Note: the PDK is modified. The flow below ran on ASAP7 with modified .lib files, in which the cells' delays, pin capacitances and power were randomly rescaled. The results are therefore not those of the original ASAP7. The other PDK files (.lef, .gds, wire RC) are unchanged.

`config.mk`:
```
export PLATFORM = asap7
export DESIGN_NAME = q_8_28_op_sequencer
export DESIGN_NICKNAME = d
export VERILOG_FILES = /design/src/rtl/q_8_28_op_sequencer.sv
export SDC_FILE = /design/constraint.sdc
export NUM_CORES = 1
export LEC_CHECK = 0
export BC_NLDM_LIB_FILES = /design/modified/asap7sc7p5t_AO_RVT_FF_nldm_211120.lib /design/modified/asap7sc7p5t_INVBUF_RVT_FF_nldm_220122.lib /design/modified/asap7sc7p5t_OA_RVT_FF_nldm_211120.lib /design/modified/asap7sc7p5t_SIMPLE_RVT_FF_nldm_211120.lib /design/modified/asap7sc7p5t_SEQ_RVT_FF_nldm_220123.lib
export BUFFER_PORTS_ARGS = -buffer_cell BUFx2_ASAP7_75t_R
export CELL_PAD_IN_SITES_DETAIL_PLACEMENT = 0
export CELL_PAD_IN_SITES_GLOBAL_PLACEMENT = 1
export CORE_ASPECT_RATIO = 0.7
export CORE_MARGIN = 2
export CORE_UTILIZATION = 47
export CORNER = BC
export DETAILED_ROUTE_END_ITERATION = 7
export GPL_ROUTABILITY_DRIVEN = 0
export MAX_ROUTING_LAYER = M5
export PLACE_DENSITY_LB_ADDON = 0.1
export SLEW_MARGIN = 20
export SYNTH_ARGS = -nofsm -noshare
export SYNTH_HDL_FRONTEND = slang
export SYNTH_SLANG_ARGS = --single-unit
export TNS_END_PERCENT = 10
```
`constraint.sdc`:
```
# times in ps, capacitances in fF
create_clock -name clk -period 200 [get_ports clk]
set_clock_uncertainty 15 [all_clocks]
set_input_delay 50 -clock clk [delete_from_list [all_inputs] [get_ports clk]]
set_output_delay 50 -clock clk [all_outputs]
set_load 1 [all_outputs]
```
`src/rtl/q_8_28_op_sequencer.sv`:
```
// q_8_28_op_sequencer
//   Feeds operand pairs to the q_8_28 one-hot shift-add multiplier and collects
//   its results. Pairs arrive on a valid/ready source and wait in a small FIFO.
//   Each pair is issued with the multiplier's start/rdy handshake. The product
//   and its two operands are returned on a valid/ready sink. A watchdog drops a
//   job, and raises a sticky timeout, if the multiplier never finishes.
//
// Ports
//   clk, rst_b                       clock (rising edge), async active-low reset
//   in_valid/in_ready                operand source handshake
//   in_multiplicand/in_multiplier    operand pair offered by the source
//   start, multiplicand, multiplier  issue side toward the multiplier
//   rdy, product                     multiplier status (1 = idle/done) and result
//   out_valid/out_ready              result sink handshake
//   out_product/out_mcand/out_mplier captured result and its operands
//   timeout                          sticky watchdog flag
//   job_count                        results delivered, wraps
module q_8_28_op_sequencer #(
  parameter int DP_WIDTH   = 5,
  parameter int FIFO_DEPTH = 4,
  parameter int BUSY_LIMIT = 64,
  parameter int CNT_WIDTH  = 16
) (
  input  logic                    clk,
  input  logic                    rst_b,
  input  logic                    in_valid,
  output logic                    in_ready,
  input  logic [DP_WIDTH-1:0]     in_multiplicand,
  input  logic [DP_WIDTH-1:0]     in_multiplier,
  output logic                    start,
  output logic [DP_WIDTH-1:0]     multiplicand,
  output logic [DP_WIDTH-1:0]     multiplier,
  input  logic                    rdy,
  input  logic [2*DP_WIDTH-1:0]   product,
  output logic                    out_valid,
  input  logic                    out_ready,
  output logic [2*DP_WIDTH-1:0]   out_product,
  output logic [DP_WIDTH-1:0]     out_mcand,
  output logic [DP_WIDTH-1:0]     out_mplier,
  output logic                    timeout,
  output logic [CNT_WIDTH-1:0]    job_count
);

  localparam int PTR_W  = $clog2(FIFO_DEPTH);
  localparam int WD_W   = $clog2(BUSY_LIMIT + 1);
  localparam int PAIR_W = 2 * DP_WIDTH;

  localparam logic [PTR_W:0]     PTR_ONE  = (PTR_W + 1)'(1);
  localparam logic [WD_W-1:0]    WD_ONE   = WD_W'(1);
  localparam logic [WD_W-1:0]    WD_LIMIT = WD_W'(BUSY_LIMIT);
  localparam logic [CNT_WIDTH-1:0] CNT_ONE = CNT_WIDTH'(1);

  typedef enum logic [1:0] {
    IDLE      = 2'd0,
    LAUNCH    = 2'd1,
    WAIT_DONE = 2'd2,
    DELIVER   = 2'd3
  } state_t;

  state_t                state_q, state_d;
  logic [PTR_W:0]        wr_ptr_q, wr_ptr_d;
  logic [PTR_W:0]        rd_ptr_q, rd_ptr_d;
  logic [PAIR_W-1:0]     mem_q [FIFO_DEPTH];
  logic [PAIR_W-1:0]     mem_d [FIFO_DEPTH];
  logic                  has_data_q, has_data_d;
  logic [DP_WIDTH-1:0]   mcand_q, mcand_d;
  logic [DP_WIDTH-1:0]   mplier_q, mplier_d;
  logic [WD_W-1:0]       wdog_q, wdog_d;
  logic [WD_W-1:0]       wdog_inc;
  logic                  timeout_q, timeout_d;
  logic                  out_valid_q, out_valid_d;
  logic [PAIR_W-1:0]     out_product_q, out_product_d;
  logic [DP_WIDTH-1:0]   out_mcand_q, out_mcand_d;
  logic [DP_WIDTH-1:0]   out_mplier_q, out_mplier_d;
  logic [CNT_WIDTH-1:0]  job_count_q, job_count_d;

  logic                  full, empty, push, pop;
  logic [PAIR_W-1:0]     head;

  // Pointers carry one extra wrap bit so full and empty are distinguishable.
  assign full  = (wr_ptr_q[PTR_W] != rd_ptr_q[PTR_W]) &&
                 (wr_ptr_q[PTR_W-1:0] == rd_ptr_q[PTR_W-1:0]);
  assign empty = (wr_ptr_q == rd_ptr_q);
  assign head  = mem_q[rd_ptr_q[PTR_W-1:0]];

  // No bypass: a pop in the same cycle does not open a full queue.
  assign in_ready = rst_b && !full;
  assign push     = in_valid && in_ready;

  // Occupancy seen by the FSM is registered, so a fresh push launches two
  // edges later. The stale value right after a pop is harmless: IDLE is never
  // re-entered sooner than two cycles after leaving it.
  assign has_data_d = !empty;

  assign wdog_inc = wdog_q + WD_ONE;

  assign multiplicand = mcand_q;
  assign multiplier   = mplier_q;
  assign out_valid    = out_valid_q;
  assign out_product  = out_product_q;
  assign out_mcand    = out_mcand_q;
  assign out_mplier   = out_mplier_q;
  assign timeout      = timeout_q;
  assign job_count    = job_count_q;

  always_comb begin
    mem_d    = mem_q;
    wr_ptr_d = wr_ptr_q;
    rd_ptr_d = rd_ptr_q;
    if (push) begin
      mem_d[wr_ptr_q[PTR_W-1:0]] = {in_multiplicand, in_multiplier};
      wr_ptr_d = wr_ptr_q + PTR_ONE;
    end
    if (pop) begin
      rd_ptr_d = rd_ptr_q + PTR_ONE;
    end
  end

  always_comb begin
    state_d       = state_q;
    pop           = 1'b0;
    start         = 1'b0;
    mcand_d       = mcand_q;
    mplier_d      = mplier_q;
    wdog_d        = wdog_q;
    timeout_d     = timeout_q;
    out_valid_d   = out_valid_q;
    out_product_d = out_product_q;
    out_mcand_d   = out_mcand_q;
    out_mplier_d  = out_mplier_q;
    job_count_d   = job_count_q;

    case (state_q)
      IDLE: begin
        if (has_data_q && rdy) begin
          pop      = 1'b1;
          mcand_d  = head[PAIR_W-1:DP_WIDTH];
          mplier_d = head[DP_WIDTH-1:0];
          wdog_d   = '0;
          state_d  = LAUNCH;
        end
      end
      LAUNCH: begin
        start  = 1'b1;
        wdog_d = wdog_inc;
        // The watchdog takes priority: an expired job is dropped silently.
        if (wdog_inc == WD_LIMIT) begin
          timeout_d = 1'b1;
          state_d   = IDLE;
        end else if (!rdy) begin
          state_d = WAIT_DONE;
        end
      end
      WAIT_DONE: begin
        wdog_d = wdog_inc;
        if (wdog_inc == WD_LIMIT) begin
          timeout_d = 1'b1;
          state_d   = IDLE;
        end else if (rdy) begin
          out_product_d = product;
          out_mcand_d   = mcand_q;
          out_mplier_d  = mplier_q;
          out_valid_d   = 1'b1;
          state_d       = DELIVER;
        end
      end
      DELIVER: begin
        if (out_ready) begin
          out_valid_d = 1'b0;
          job_count_d = job_count_q + CNT_ONE;
          state_d     = IDLE;
        end
      end
      default: state_d = IDLE;
    endcase
  end

  always_ff @(posedge clk or negedge rst_b) begin
    if (!rst_b) begin
      wr_ptr_q   <= '0;
      rd_ptr_q   <= '0;
      has_data_q <= 1'b0;
      for (int i = 0; i < FIFO_DEPTH; i++) begin
        mem_q[i] <= '0;
      end
    end else begin
      wr_ptr_q   <= wr_ptr_d;
      rd_ptr_q   <= rd_ptr_d;
      has_data_q <= has_data_d;
      mem_q      <= mem_d;
    end
  end

  always_ff @(posedge clk or negedge rst_b) begin
    if (!rst_b) begin
      state_q       <= IDLE;
      mcand_q       <= '0;
      mplier_q      <= '0;
      wdog_q        <= '0;
      timeout_q     <= 1'b0;
      out_valid_q   <= 1'b0;
      out_product_q <= '0;
      out_mcand_q   <= '0;
      out_mplier_q  <= '0;
      job_count_q   <= '0;
    end else begin
      state_q       <= state_d;
      mcand_q       <= mcand_d;
      mplier_q      <= mplier_d;
      wdog_q        <= wdog_d;
      timeout_q     <= timeout_d;
      out_valid_q   <= out_valid_d;
      out_product_q <= out_product_d;
      out_mcand_q   <= out_mcand_d;
      out_mplier_q  <= out_mplier_d;
      job_count_q   <= job_count_d;
    end
  end

endmodule
```
`asap7_excerpts/config.mk`:
```
# From asap7/config.mk (excerpt)
# The design's config.mk overrides what is set with ?=.
export DONT_USE_CELLS          = *x1p*_ASAP7* *xp*_ASAP7*
export DONT_USE_CELLS          += SDF* ICG*
export IO_PLACER_H             ?= M4
export IO_PLACER_V             ?= M5
export MIN_ROUTING_LAYER       ?= M2
export MIN_CLK_ROUTING_LAYER   ?= M4
export MAX_ROUTING_LAYER       ?= M7
```
`asap7_excerpts/tech.lef`:
```
# From asap7/lef/asap7_tech_1x_201209.lef (excerpt)
LAYER M2
  TYPE ROUTING ;
  DIRECTION HORIZONTAL ;
  WIDTH 0.018 ;
  PITCH 0.045 0.036 ;
END M2
LAYER M3
  TYPE ROUTING ;
  DIRECTION VERTICAL ;
  PITCH 0.036 ;
  WIDTH 0.018 ;
END M3
LAYER M4
  TYPE ROUTING ;
  DIRECTION HORIZONTAL ;
  PITCH 0.048 ;
  WIDTH 0.024 ;
END M4
LAYER M5
  TYPE ROUTING ;
  DIRECTION VERTICAL ;
  PITCH 0.048 ;
  WIDTH 0.024 ;
END M5
LAYER M6
  TYPE ROUTING ;
  DIRECTION HORIZONTAL ;
  PITCH 0.064 ;
  WIDTH 0.032 ;
END M6
LAYER M7
  TYPE ROUTING ;
  DIRECTION VERTICAL ;
  PITCH 0.064 ;
  WIDTH 0.032 ;
  TYPE ROUTING ;
  DIRECTION VERTICAL ;
END M7
# From asap7/lef/asap7sc7p5t_28_R_1x_220121a.lef (excerpt)
SITE asap7sc7p5t
  CLASS CORE ;
  SIZE 0.054 BY 0.270 ;
END asap7sc7p5t
```
`asap7_excerpts/setRC.tcl`:
```
# From asap7/setRC.tcl (excerpt)
# kohm/um and fF/um, for estimates until the routed wires are extracted.
set_layer_rc -layer M2 -resistance 4.62311E-02 -capacitance 1.84542E-01
set_layer_rc -layer M3 -resistance 3.63251E-02 -capacitance 1.53955E-01
set_layer_rc -layer M4 -resistance 2.03083E-02 -capacitance 1.89434E-01
set_layer_rc -layer M5 -resistance 1.93005E-02 -capacitance 1.71593E-01
set_layer_rc -layer M6 -resistance 1.18619E-02 -capacitance 1.76146E-01
set_layer_rc -layer M7 -resistance 1.25311E-02 -capacitance 1.47030E-01
set_wire_rc -signal -resistance 3.23151E-02 -capacitance 1.73323E-01
set_wire_rc -clock -resistance 5.13971E-02 -capacitance 1.44549E-01
```
`asap7_excerpts/modified/cells.lib`:
```
/* modified .lib: these are not the original PDK's values */
/* An excerpt, not the whole library; the values are the modified ones that the flow read. Cells:
   for some kinds of gate, the type with the most total area after synthesis. Some cells of the
   worst setup path after synthesis are included. Some of that path's arcs have their delay table,
   with only the index points near the path's slews and loads. Further tables are examples, with
   their first few index points only. All files have the units and conditions of the first.
   Everything else is left out. */
/* /design/modified/asap7sc7p5t_AO_RVT_FF_nldm_211120.lib (modified) */
library (asap7sc7p5t_AO_RVT_FF_nldm_211120) {
  delay_model : table_lookup;
  capacitive_load_unit (1,ff);
  leakage_power_unit : "1pW";
  time_unit : "1ps";
  voltage_unit : "1V";
  nom_voltage : 0.77;
  lu_table_template (delay_template_7x7_x1) {
    variable_1 : input_net_transition;
    variable_2 : total_output_net_capacitance;
  }
  power_lut_template (power_template_7x7_x1) {
    variable_1 : input_transition_time;
    variable_2 : total_output_net_capacitance;
  }
  cell (AO21x1_ASAP7_75t_R) {
    area : 0.08748;
    leakage_power () {
      value : 38.5471;
    }
    pin (Y) {
      direction : output;
      function : "(A1 * A2) + (B)";
      max_capacitance : 46.08;
      timing () {
        related_pin : "A1";
        timing_sense : positive_unate;
        timing_type : combinational;
        cell_rise (delay_template_7x7_x1) {
          index_1 ("5, 10");
          index_2 ("0.72, 1.44, 2.88");
          values ( \
            "9.72135, 11.5147, 14.7269", \
            "10.4135, 12.2098, 15.4178" \
          );
        }
      }
      internal_power () {
        related_pin : "B";
        when : "(!A1 * !A2)";
        rise_power (power_template_7x7_x1) {
          index_1 ("5, 10");
          index_2 ("0.72, 1.44");
          values ( \
            "0.0896854, 0.0939046", \
            "0.085379, 0.0888509" \
          );
        }
      }
    }
    pin (A1) {
      direction : input;
      capacitance : 0.613808;
      rise_capacitance : 0.613808;
      fall_capacitance : 0.605481;
    }
    pin (A2) {
      direction : input;
      capacitance : 0.627831;
      rise_capacitance : 0.627831;
      fall_capacitance : 0.627661;
    }
    pin (B) {
      direction : input;
      capacitance : 0.628118;
      rise_capacitance : 0.62055;
      fall_capacitance : 0.628118;
    }
  }
}
/* /design/modified/asap7sc7p5t_INVBUF_RVT_FF_nldm_220122.lib (modified) */
library (asap7sc7p5t_INVBUF_RVT_FF_nldm_211120) {
  lu_table_template (delay_template_7x7_x1) {
    variable_1 : input_net_transition;
    variable_2 : total_output_net_capacitance;
  }
  power_lut_template (power_template_7x7_x1) {
    variable_1 : input_transition_time;
    variable_2 : total_output_net_capacitance;
  }
  cell (BUFx2_ASAP7_75t_R) {
    area : 0.0729;
    leakage_power () {
      value : 47.8382;
    }
    pin (Y) {
      direction : output;
      function : "A";
      max_capacitance : 92.16;
    }
    pin (A) {
      direction : input;
      capacitance : 0.750155;
      rise_capacitance : 0.750155;
      fall_capacitance : 0.749718;
    }
  }
  cell (BUFx3_ASAP7_75t_R) {
    area : 0.08748;
    pin (Y) {
      direction : output;
      function : "A";
      max_capacitance : 92.16;
      timing () {
        related_pin : "A";
        timing_sense : positive_unate;
        timing_type : combinational;
        cell_fall (delay_template_7x7_x1) {
          index_1 ("5, 10, 20, 40");
          index_2 ("5.76, 11.52, 23.04");
          values ( \
            "16.6671, 21.5128, 30.6798", \
            "18.2915, 23.1391, 32.3199", \
            "21.408, 26.2685, 35.4419", \
            "26.2889, 31.2451, 40.462" \
          );
        }
      }
    }
    pin (A) {
      direction : input;
      capacitance : 0.901567;
      rise_capacitance : 0.901376;
      fall_capacitance : 0.901567;
    }
  }
  cell (BUFx6f_ASAP7_75t_R) {
    area : 0.1458;
    pin (Y) {
      direction : output;
      function : "A";
      max_capacitance : 184.32;
      timing () {
        related_pin : "A";
        timing_sense : positive_unate;
        timing_type : combinational;
        cell_fall (delay_template_7x7_x1) {
          index_1 ("5, 10, 20");
          index_2 ("5.76, 11.52");
          values ( \
            "13.4259, 16.194", \
            "15.1339, 17.9225", \
            "18.2655, 21.003" \
          );
        }
      }
    }
    pin (A) {
      direction : input;
      capacitance : 1.73311;
      rise_capacitance : 1.73311;
      fall_capacitance : 1.72851;
    }
  }
  cell (INVx1_ASAP7_75t_R) {
    area : 0.04374;
    leakage_power () {
      value : 15.3296;
    }
    pin (Y) {
      direction : output;
      function : "!A";
      max_capacitance : 46.08;
      timing () {
        related_pin : "A";
        timing_sense : negative_unate;
        timing_type : combinational;
        cell_rise (delay_template_7x7_x1) {
          index_1 ("5, 10");
          index_2 ("0.72, 1.44");
          values ( \
            "4.7877, 6.60815", \
            "6.15016, 8.15834" \
          );
        }
      }
      internal_power () {
        related_pin : "A";
        rise_power (power_template_7x7_x1) {
          index_1 ("5, 10");
          index_2 ("0.72, 1.44, 2.88");
          values ( \
            "0.117086, 0.120587, 0.123461", \
            "0.112733, 0.114841, 0.116974" \
          );
        }
      }
    }
    pin (A) {
      direction : input;
      capacitance : 0.895668;
      rise_capacitance : 0.895618;
      fall_capacitance : 0.895668;
    }
  }
}
/* /design/modified/asap7sc7p5t_OA_RVT_FF_nldm_211120.lib (modified) */
library (asap7sc7p5t_OA_RVT_FF_nldm_211120) {
  lu_table_template (delay_template_7x7_x1) {
    variable_1 : input_net_transition;
    variable_2 : total_output_net_capacitance;
  }
  cell (OA211x2_ASAP7_75t_R) {
    area : 0.11664;
    leakage_power () {
      value : 49.4415;
    }
    pin (Y) {
      direction : output;
      function : "(A1 * B * C) + (A2 * B * C)";
      max_capacitance : 92.16;
      timing () {
        related_pin : "A1";
        timing_sense : positive_unate;
        timing_type : combinational;
        cell_rise (delay_template_7x7_x1) {
          index_1 ("5, 10, 20");
          index_2 ("1.44, 2.88, 5.76");
          values ( \
            "12.1962, 14.0134, 17.0148", \
            "13.0906, 14.8475, 17.8633", \
            "14.8126, 16.6122, 19.6167" \
          );
        }
      }
    }
    pin (A1) {
      direction : input;
      capacitance : 0.665634;
      rise_capacitance : 0.660066;
      fall_capacitance : 0.665634;
    }
    pin (A2) {
      direction : input;
      capacitance : 0.701615;
      rise_capacitance : 0.701182;
      fall_capacitance : 0.701615;
    }
    pin (B) {
      direction : input;
      capacitance : 0.537531;
      rise_capacitance : 0.537531;
      fall_capacitance : 0.529258;
    }
    pin (C) {
      direction : input;
      capacitance : 0.550131;
      rise_capacitance : 0.550131;
      fall_capacitance : 0.540145;
    }
  }
}
/* /design/modified/asap7sc7p5t_SIMPLE_RVT_FF_nldm_211120.lib (modified) */
library (asap7sc7p5t_SIMPLE_RVT_FF_nldm_250407) {
  lu_table_template (delay_template_7x7) {
    variable_1 : input_net_transition;
    variable_2 : total_output_net_capacitance;
  }
  cell (AND3x1_ASAP7_75t_R) {
    area : 0.08748;
    cell_leakage_power : 43.2031;
    leakage_power () {
      value : 43.2031;
    }
    pin (Y) {
      direction : output;
      function : "(A * B * C)";
      max_capacitance : 46.08;
      timing () {
        related_pin : "A";
        timing_sense : positive_unate;
        timing_type : combinational;
        cell_rise (delay_template_7x7) {
          index_1 ("5, 10, 20");
          index_2 ("0.72, 1.44");
          values ( \
            "8.97926, 10.4386", \
            "9.69511, 11.1464", \
            "11.1141, 12.573" \
          );
        }
      }
    }
    pin (A) {
      direction : input;
      capacitance : 0.914651;
      rise_capacitance : 0.913391;
      fall_capacitance : 0.914651;
    }
    pin (B) {
      direction : input;
      capacitance : 0.857426;
      rise_capacitance : 0.857426;
      fall_capacitance : 0.841786;
    }
    pin (C) {
      direction : input;
      capacitance : 0.903584;
      rise_capacitance : 0.903584;
      fall_capacitance : 0.886869;
    }
  }
  cell (NAND2x1_ASAP7_75t_R) {
    area : 0.08748;
    cell_leakage_power : 30.6696;
    leakage_power () {
      value : 30.6696;
    }
    pin (Y) {
      direction : output;
      function : "(!A) + (!B)";
      max_capacitance : 46.08;
      timing () {
        related_pin : "A";
        timing_sense : negative_unate;
        timing_type : combinational;
        cell_rise (delay_template_7x7) {
          index_1 ("5, 10, 20");
          index_2 ("0.72, 1.44, 2.88");
          values ( \
            "6.97945, 8.78148, 12.2844", \
            "8.45458, 10.2674, 13.7941", \
            "11.0649, 13.2218, 16.8876" \
          );
        }
      }
    }
    pin (A) {
      direction : input;
      capacitance : 1.19767;
      rise_capacitance : 1.19767;
      fall_capacitance : 1.16029;
    }
    pin (B) {
      direction : input;
      capacitance : 1.19941;
      rise_capacitance : 1.19762;
      fall_capacitance : 1.19941;
    }
  }
  cell (NOR2x1_ASAP7_75t_R) {
    area : 0.08748;
    cell_leakage_power : 22.4777;
    leakage_power () {
      value : 22.4777;
    }
    pin (Y) {
      direction : output;
      function : "(!A * !B)";
      max_capacitance : 46.08;
      timing () {
        related_pin : "A";
        timing_sense : negative_unate;
        timing_type : combinational;
        cell_rise (delay_template_7x7) {
          index_1 ("5, 10, 20");
          index_2 ("0.72, 1.44, 2.88");
          values ( \
            "4.53052, 5.7919, 8.25898", \
            "5.3443, 6.64594, 9.12536", \
            "6.39271, 7.94462, 10.6997" \
          );
        }
      }
    }
    pin (A) {
      direction : input;
      capacitance : 1.42717;
      rise_capacitance : 1.3791;
      fall_capacitance : 1.42717;
    }
    pin (B) {
      direction : input;
      capacitance : 1.44649;
      rise_capacitance : 1.44649;
      fall_capacitance : 1.44392;
    }
  }
  cell (OR2x2_ASAP7_75t_R) {
    area : 0.08748;
    pin (Y) {
      direction : output;
      function : "(A) + (B)";
      max_capacitance : 92.16;
      timing () {
        related_pin : "A";
        timing_sense : positive_unate;
        timing_type : combinational;
        cell_fall (delay_template_7x7) {
          index_1 ("5, 10");
          index_2 ("1.44, 2.88");
          values ( \
            "17.285, 19.8404", \
            "18.5183, 21.0716" \
          );
        }
      }
    }
    pin (A) {
      direction : input;
      capacitance : 0.608566;
      rise_capacitance : 0.595202;
      fall_capacitance : 0.608566;
    }
    pin (B) {
      direction : input;
      capacitance : 0.606365;
      rise_capacitance : 0.606365;
      fall_capacitance : 0.605759;
    }
  }
  cell (OR3x1_ASAP7_75t_R) {
    area : 0.08748;
    cell_leakage_power : 61.1576;
    leakage_power () {
      value : 61.1576;
    }
    pin (Y) {
      direction : output;
      function : "(A) + (B) + (C)";
      max_capacitance : 46.08;
    }
    pin (A) {
      direction : input;
      capacitance : 0.692917;
      rise_capacitance : 0.692917;
      fall_capacitance : 0.691615;
    }
    pin (B) {
      direction : input;
      capacitance : 0.649978;
      rise_capacitance : 0.637548;
      fall_capacitance : 0.649978;
    }
    pin (C) {
      direction : input;
      capacitance : 0.685044;
      rise_capacitance : 0.671153;
      fall_capacitance : 0.685044;
    }
  }
  cell (OR4x1_ASAP7_75t_R) {
    area : 0.10206;
    pin (Y) {
      direction : output;
      function : "(A) + (B) + (C) + (D)";
      max_capacitance : 46.08;
      timing () {
        related_pin : "B";
        timing_sense : positive_unate;
        timing_type : combinational;
        cell_fall (delay_template_7x7) {
          index_1 ("5, 10, 20");
          index_2 ("0.72, 1.44, 2.88");
          values ( \
            "24.687, 27.6854, 32.5753", \
            "25.6732, 28.6638, 33.5528", \
            "27.8992, 30.8823, 35.7736" \
          );
        }
      }
    }
    pin (A) {
      direction : input;
      capacitance : 0.696346;
      rise_capacitance : 0.696346;
      fall_capacitance : 0.694703;
    }
    pin (B) {
      direction : input;
      capacitance : 0.650464;
      rise_capacitance : 0.638273;
      fall_capacitance : 0.650464;
    }
    pin (C) {
      direction : input;
      capacitance : 0.649074;
      rise_capacitance : 0.635646;
      fall_capacitance : 0.649074;
    }
    pin (D) {
      direction : input;
      capacitance : 0.66827;
      rise_capacitance : 0.65367;
      fall_capacitance : 0.66827;
    }
  }
  cell (OR5x1_ASAP7_75t_R) {
    area : 0.11664;
    pin (Y) {
      direction : output;
      function : "(A) + (B) + (C) + (D) + (E)";
      max_capacitance : 46.08;
      timing () {
        related_pin : "E";
        timing_sense : positive_unate;
        timing_type : combinational;
        cell_fall (delay_template_7x7) {
          index_1 ("10, 20");
          index_2 ("1.44, 2.88");
          values ( \
            "36.9315, 42.3005", \
            "38.4467, 43.8082" \
          );
        }
      }
    }
    pin (A) {
      direction : input;
      capacitance : 0.60138;
      rise_capacitance : 0.60138;
      fall_capacitance : 0.599362;
    }
    pin (B) {
      direction : input;
      capacitance : 0.553827;
      rise_capacitance : 0.541749;
      fall_capacitance : 0.553827;
    }
    pin (C) {
      direction : input;
      capacitance : 0.551702;
      rise_capacitance : 0.539039;
      fall_capacitance : 0.551702;
    }
    pin (D) {
      direction : input;
      capacitance : 0.552133;
      rise_capacitance : 0.538485;
      fall_capacitance : 0.552133;
    }
    pin (E) {
      direction : input;
      capacitance : 0.595348;
      rise_capacitance : 0.580831;
      fall_capacitance : 0.595348;
    }
  }
  cell (TIEHIx1_ASAP7_75t_R) {
    area : 0.04374;
    cell_leakage_power : 0.389181;
    leakage_power () {
      value : 0.389181;
    }
    pin (H) {
      direction : output;
      function : "1";
    }
  }
  cell (XNOR2x1_ASAP7_75t_R) {
    area : 0.17496;
    pin (Y) {
      direction : output;
      function : "(A * B) + (!A * !B)";
      max_capacitance : 46.08;
      timing () {
        related_pin : "B";
        timing_sense : non_unate;
        timing_type : combinational;
        cell_rise (delay_template_7x7) {
          index_1 ("5, 10, 20, 40");
          index_2 ("0.72, 1.44");
          values ( \
            "5.54227, 6.97814", \
            "6.43614, 7.86324", \
            "7.7572, 9.42309", \
            "9.72885, 11.7243" \
          );
        }
      }
    }
    pin (A) {
      direction : input;
      capacitance : 1.83253;
      rise_capacitance : 1.78387;
      fall_capacitance : 1.83253;
    }
    pin (B) {
      direction : input;
      capacitance : 1.85217;
      rise_capacitance : 1.8366;
      fall_capacitance : 1.85217;
    }
  }
  cell (XNOR2x2_ASAP7_75t_R) {
    area : 0.16038;
    cell_leakage_power : 77.1825;
    leakage_power () {
      value : 77.1825;
    }
    pin (Y) {
      direction : output;
      function : "(A * B) + (!A * !B)";
      max_capacitance : 92.16;
    }
    pin (A) {
      direction : input;
      capacitance : 1.17964;
      rise_capacitance : 1.17265;
      fall_capacitance : 1.17964;
    }
    pin (B) {
      direction : input;
      capacitance : 1.10563;
      rise_capacitance : 1.10563;
      fall_capacitance : 1.00086;
    }
  }
}
/* /design/modified/asap7sc7p5t_SEQ_RVT_FF_nldm_220123.lib (modified) */
library (asap7sc7p5t_SEQ_RVT_FF_nldm_220123) {
  lu_table_template (delay_template_7x7) {
    variable_1 : input_net_transition;
    variable_2 : total_output_net_capacitance;
  }
  power_lut_template (passive_power_template_7x1) {
    variable_1 : input_transition_time;
  }
  cell (DFFASRHQNx1_ASAP7_75t_R) {
    area : 0.37908;
    leakage_power () {
      value : 125.843;
    }
    pin (QN) {
      direction : output;
      function : "IQN";
      max_capacitance : 46.08;
      timing () {
        related_pin : "CLK";
        timing_sense : non_unate;
        timing_type : rising_edge;
        cell_fall (delay_template_7x7) {
          index_1 ("5, 10, 20");
          index_2 ("1.44, 2.88, 5.76");
          values ( \
            "22.6468, 26.1837, 31.5783", \
            "23.5076, 27.0449, 32.4379", \
            "25.0734, 28.6155, 34.0088" \
          );
        }
      }
    }
    pin (CLK) {
      direction : input;
      capacitance : 0.639003;
      rise_capacitance : 0.639003;
      fall_capacitance : 0.638757;
      internal_power () {
        when : "(!D * !RESETN * !SETN * !QN)";
        rise_power (passive_power_template_7x1) {
          index_1 ("5, 10");
          values ( \
            "0.23415, 0.230762" \
          );
        }
      }
    }
    pin (D) {
      direction : input;
      capacitance : 0.791755;
      rise_capacitance : 0.791755;
      fall_capacitance : 0.788049;
    }
    pin (RESETN) {
      direction : input;
      capacitance : 1.01969;
      rise_capacitance : 1.01969;
      fall_capacitance : 1.01638;
    }
    pin (SETN) {
      direction : input;
      capacitance : 1.47886;
      rise_capacitance : 1.47588;
      fall_capacitance : 1.47886;
    }
    ff (IQN,IQNN) {
      clear : "!SETN";
      clocked_on : "CLK";
      next_state : "!D";
      preset : "!RESETN";
    }
  }
}
```
(results with the modified .lib)
# Yosys cells after proc, flatten, opt, wreduce, memory -nomap -nowiden
# Index checks and enable logic that the tools add are counted.
# classes
add_sub_neg	4
magnitude_cmp	3
eq_ne	13
n_mux	22
bitwise	3
reduce_logical	18
# ops
cell	count
$bwmux W40	1
$mux W10	3
$bmux W10 S2	1
$demux W10 S2	1
$add A16 B1 Y16 const B	1
$pmux W7 S2	1
$mux W2	6
$ne A2 B2 Y1 const B	4
$pmux W2 S4	1
$reduce_and A2 Y1	4
$reduce_and A4 Y1	2
$add A7 B1 Y7 const B	1
$eq A7 B7 Y1 const B	1
$mux W7	1
$add A3 B1 Y3 const B	2
$ge A3 B3 Y1 const B	2
$mux W1	6
$ne A3 B3 Y1 const B	2
$not A2 Y3	2
$logic_and A1 B1 Y1	5
$eq A2 B2 Y1 const B	2
$reduce_bool A2 Y1	2
$eq A3 B3 Y1	1
$lt A3 B1 Y1 const B	1
other kinds (9)	10
# totals
reg_bits	104
input_bits	25
output_inout_bits	50
word_cells	80

# Depth between registers and ports, before layout
# logic_depth
word_depth	6
mapped_depth	6
depth_no_buf	4

# Worst setup path before layout
# No wires, ideal clock.
# synth_timing
kind	reg-to-reg
from	reg state_q[1]
to	reg job_count_q[13], in the netlist job_count[13]
setup_ps	8.4
arrival_ps	151.8
required_ps	176.6
path_slack_ps	24.9
stages_incl_launch_ff	7
n_path_buf	2
period_less_slack_ps	175.1
path_cell_list	DFFASRHQNx1 -> BUFx6f -> OR2x2 -> OR4x1 -> BUFx3 -> OR5x1 -> XNOR2x1
# synth_between
elab_chain_len	2
# synth_lines
element	line_no	rtl
start, declared	60	state_t state_q, state_d;
start signal, assigned	207	state_q <= state_d;
$eq A2 B2 Y1	133	case (state_q)
$reduce_and A2 Y1 (no line)	n/a	
end signal, assigned	216	job_count_q <= job_count_d;
end, declared	75	logic [CNT_WIDTH-1:0] job_count_q, job_count_d;
# No other way between the ends.
# A chain may end at the register's enable or synchronous reset.

# Final worst setup path
# layout_timing
from	reg rd_ptr_q[2]
to	out in_ready
# layout_between
elab_chain_len	4
# layout_lines
element	line_no	rtl
start, declared	62	logic [PTR_W:0] rd_ptr_q, rd_ptr_d;
start signal, assigned	188	rd_ptr_q <= rd_ptr_d;
$ne A1 B1 Y1	81	assign full = (wr_ptr_q[PTR_W] != rd_ptr_q[PTR_W]) &&
$logic_and A1 B1 Y1	81	
$logic_not A1 Y1	87	assign in_ready = rst_b && !full;
$logic_and A1 B1 Y1	87	
end, declared	27	output logic in_ready,
# No other way between the ends.

# Use of the excerpt's cells after synthesis
# synth_cell_usage
cell_type	count	total_area_um2
DFFASRHQNx1	104	39.424
INVx1	90	3.937
AO21x1	44	3.849
XNOR2x2	20	3.208
OA211x2	22	2.566
AND3x1	27	2.362
NAND2x1	26	2.274
OR3x1	26	2.274
BUFx2	30	2.187
OR4x1	16	1.633
NOR2x1	15	1.312
OR5x1	3	0.350
OR2x2	2	0.175
XNOR2x1	1	0.175
BUFx6f	1	0.146
BUFx3	1	0.087
TIEHIx1	1	0.044
other types (10)	81	9.229
total	510	75.233

# Cell delays on the worst setup path before layout
# No wires, ideal clock.
# synth_path_start
kind	reg-to-reg
launch_clk_at_ps	0.0
# synth_path_arcs
cell_type	pins	edge_in_out	input_slew_ps	load_fF	cell_delay_ps	t_out_ps
DFFASRHQNx1	CLK -> QN	rise -> fall	0.0	1.73	22.5	22.5
BUFx6f	A -> Y	fall -> fall	11.5	7.35	16.4	38.9
OR2x2	A -> Y	fall -> fall	9.8	1.84	19.2	58.1
OR4x1	B -> Y	fall -> fall	9.7	0.90	26.4	84.4
BUFx3	A -> Y	fall -> fall	11.3	7.64	20.3	104.7
OR5x1	E -> Y	fall -> fall	16.0	1.85	39.4	144.1
XNOR2x1	B -> Y	fall -> rise	18.2	0.79	7.7	151.8
# synth_path_end
arrival_ps	151.8
required_ps	176.6
path_slack_ps	24.9

(results with the modified .lib)
==> results.md <==
* First-pass GRT wire length at 2.57 mm
* Mapped Cells at 510
* GR Util M2 at 0.167
* Critical path required time at 135 ps
* Setup crit end: in_ready
* Worst-Skew Late Latency at 55 ps
* Worst hold path type: input pin to async pin
* Clock Sinks at 104
* Reg2reg path depth at 4
* Initial Util at 0.487
* Unrepaired setup endpoints after global routing: yes
* Mapped Avg Cell Area at 0.148 um2
* Final #Nets at 743
* Final min period at 208 ps
* IO buf count at 74
* Final WS setup at -8.49 ps
* Pleak at 0.0256 uW
* Clock slew at reported path FFs at 26 ps
* PD cells at 42300 nW/um2
* Most frequent cells in the layout: DFFASRHQNx1, TIEHIx1, BUFx2
* Per-cell routed wire length at about 2 um
* Post-placement cell count at 752
* Hold Vio Cnt, Final at 0
* Post-Route WL at between 1.5 and 2 mm
* Worst reg2reg path startpoint: job_count[3]
* Die area at 279 um2
* DR iter-0 viols at 153
* All-Layer GR Usage at 0.0921
* Post-synthesis sequential area ratio at 0.524
* P&R area growth vs syn at 22.3%
* Netlist cell types at 27
* DR vias at 5414
* Setup TNS Final at -8.49 ps
* Post-DP Area at 87.1 um2
* M4 Resource Use GR at 0.0242
* Final HPWL DP at 1.14 mm
* Post-Syn Area at 75.2 um2
* Violated checks: negative setup slack
* Non-Filler Instances at 799
* Rows at 38
* Worst path cell trace: XNOR2x2, OR3x1, AND2x2, BUFx6f
* Largest net degree at the start of global routing at 81
* Status: finished with violations
* Slowest CP cell: DFFASRHQNx1
* Share of cells above drive strength 1 at 0.315
* Vias in the first global route at 5004
* Global routing's busiest layer: M2
* # diodes at 0
* Cell area after layout at 92.0 um2
* GR Overflow Total at 0
* Die W at 19.1 um
* Crit path DAT at ~140 ps
* Final slew viol count at 0
* Peak VDD IR at 12.2 mV
* Core ar. at approximately 150 um2
* Critical Path Source: rd_ptr_q[2]
* Post-route DRC at 0
* Chip height at between 10 and 15 um
* Final Cycle Share at 1.04
* Critical Path End Type: output port
* Root buffer cell: BUFx4
* Reg2reg end: job_count[13]
* Critical Path Start Type: register
* I/O pin cnt at 75
* Final setup viols at 1
* Slew headroom at 0.296
* CTS tree: done
* Flop2flop setup slack at between 7 and 8 ps
* Max incr delay on CP at 28 ps
* Critical path type: register to output port
* H-tree Lvls at 3
* Worst-Margin Slew at about 230 ps
* CTS Buf Count at 9
* Vias per cell at 6.78
* ANT nets after route at 0
* Worst-path fanout max at 2
* Max frequency at 4.80 GHz
* Synthesis Warnings at 1
* #FFs+latches synth at 104
* M3 Use GR at 0.135
* Drt pass-1 iters at 4
* Pre-CTS setup slack at 1.68 ps
* Max_cap viols at 0
* Largest buffer count on any clock path at 2
## registers in the layout (all words and copies together) (netlist names)
register,flops
job_count,16
multiplicand,5
wdog_q,7
out_valid,1
wr_ptr_q,3
out_mcand,5
has_data_q,1
state_q,2
mem_q,40
multiplier,5
rd_ptr_q,3
out_mplier,5
timeout,1
out_product,10
## per-layer routing
metal	vias to the layer above	wire length, um
M4	56	145
M6	0	0
M3	328	775
M5	0	66
M2	3034	627
M1	1996	-
M7	-	0
## worst min-delay path by stage
stage | cells after the start | to | startpoint | slack (ps)
finish | 2 | mem_q[29] | rst_b | 6
detailed placement | 1 | out_mplier[4] | out_mplier[4] | 9
CTS | 2 | rd_ptr_q[1] | rst_b | 4
floorplan | 1 | out_valid | out_valid | 8
global placement | 1 | out_mplier[3] | out_mplier[3] | 9
global route | 2 | mem_q[29] | rst_b | 4
## kinds of logic (layout without fill, tap and decap cells)
kind of cell              after synthesis  in the layout  share of synthesized area
xor gates and xnor gates               26             26                     0.0556
AOI/OAI and AO/OA                     111            111                      0.157
other                                   1            104                   0.000581
and+or+nand+nor                       146            146                      0.178
DFF                                   104            104                      0.524
buffers and inverters                 122            232                     0.0845
## synth_stat cells
cell type    count  area, um2
AND2x2          10      0.875
AND3x1          27       2.36
AND4x1          21       2.14
AO21x1          44       3.85
AO221x1          1      0.146
AO22x1           1      0.131
AO31x2           1      0.233
AOI21x1         12       1.40
BUFx2           30       2.19
BUFx3            1     0.0875
BUFx6f           1      0.146
DFFASRHQNx1    104       39.4
INVx1           90       3.94
NAND2x1         26       2.27
NOR2x1          15       1.31
OA211x2         22       2.57
OA21x2          21       2.14
OA31x2           3      0.656
OAI21x1          6      0.700
OR2x2            2      0.175
OR3x1           26       2.27
OR4x1           16       1.63
OR5x1            3      0.350
TIEHIx1          1     0.0437
XNOR2x1          1      0.175
XNOR2x2         20       3.21
XOR2x2           5      0.802
## critical path, delay by kind of cell (launching register included)
kind	cells	cell delay (ps)
AND/OR/NAND/NOR	2	29
flip-flops	1	28
buffers and inverters	1	11
XOR/XNOR	1	20
## through the flow
stage	hold slack (ps)	utilization	total power (uW)
2_1_floorplan	7.84	-	2730
3_3_place_gp	8.58	0.563	3120
3_5_place_dp	8.69	0.563	3130
4_1_cts	4.11	0.594	3890
5_1_grt	3.54	0.595	4040
6_report	5.60	0.595	3890
## where the power goes
part / internal (uW) / total (uW) / switching [uW]
sequential: 874 / 1130 / 260
clock: 332 / 653 / 321
combinational: 1060 / 2110 / 1040
## repair_timing
item                                    CTS  global route
pin swaps                                 3             0
endpoints found under the setup margin    2             9
hold buffers                             21             0
gates resized for setup                   2             4
setup buffers                             9             1
endpoints found under the hold margin    21             0
## layout make-up
class                   instances  area, um2
fillers                       877       62.6
flip-flops and latches        104       39.4
clock inverters                 1     0.0729
multi-input cells             283       29.4
inverters                      90       3.97
tie cells                     104       4.55
repair buffers                126       10.1
clock buffers                  15       2.26
well taps                      76       2.22
Power figures use the tool's default switching activity.
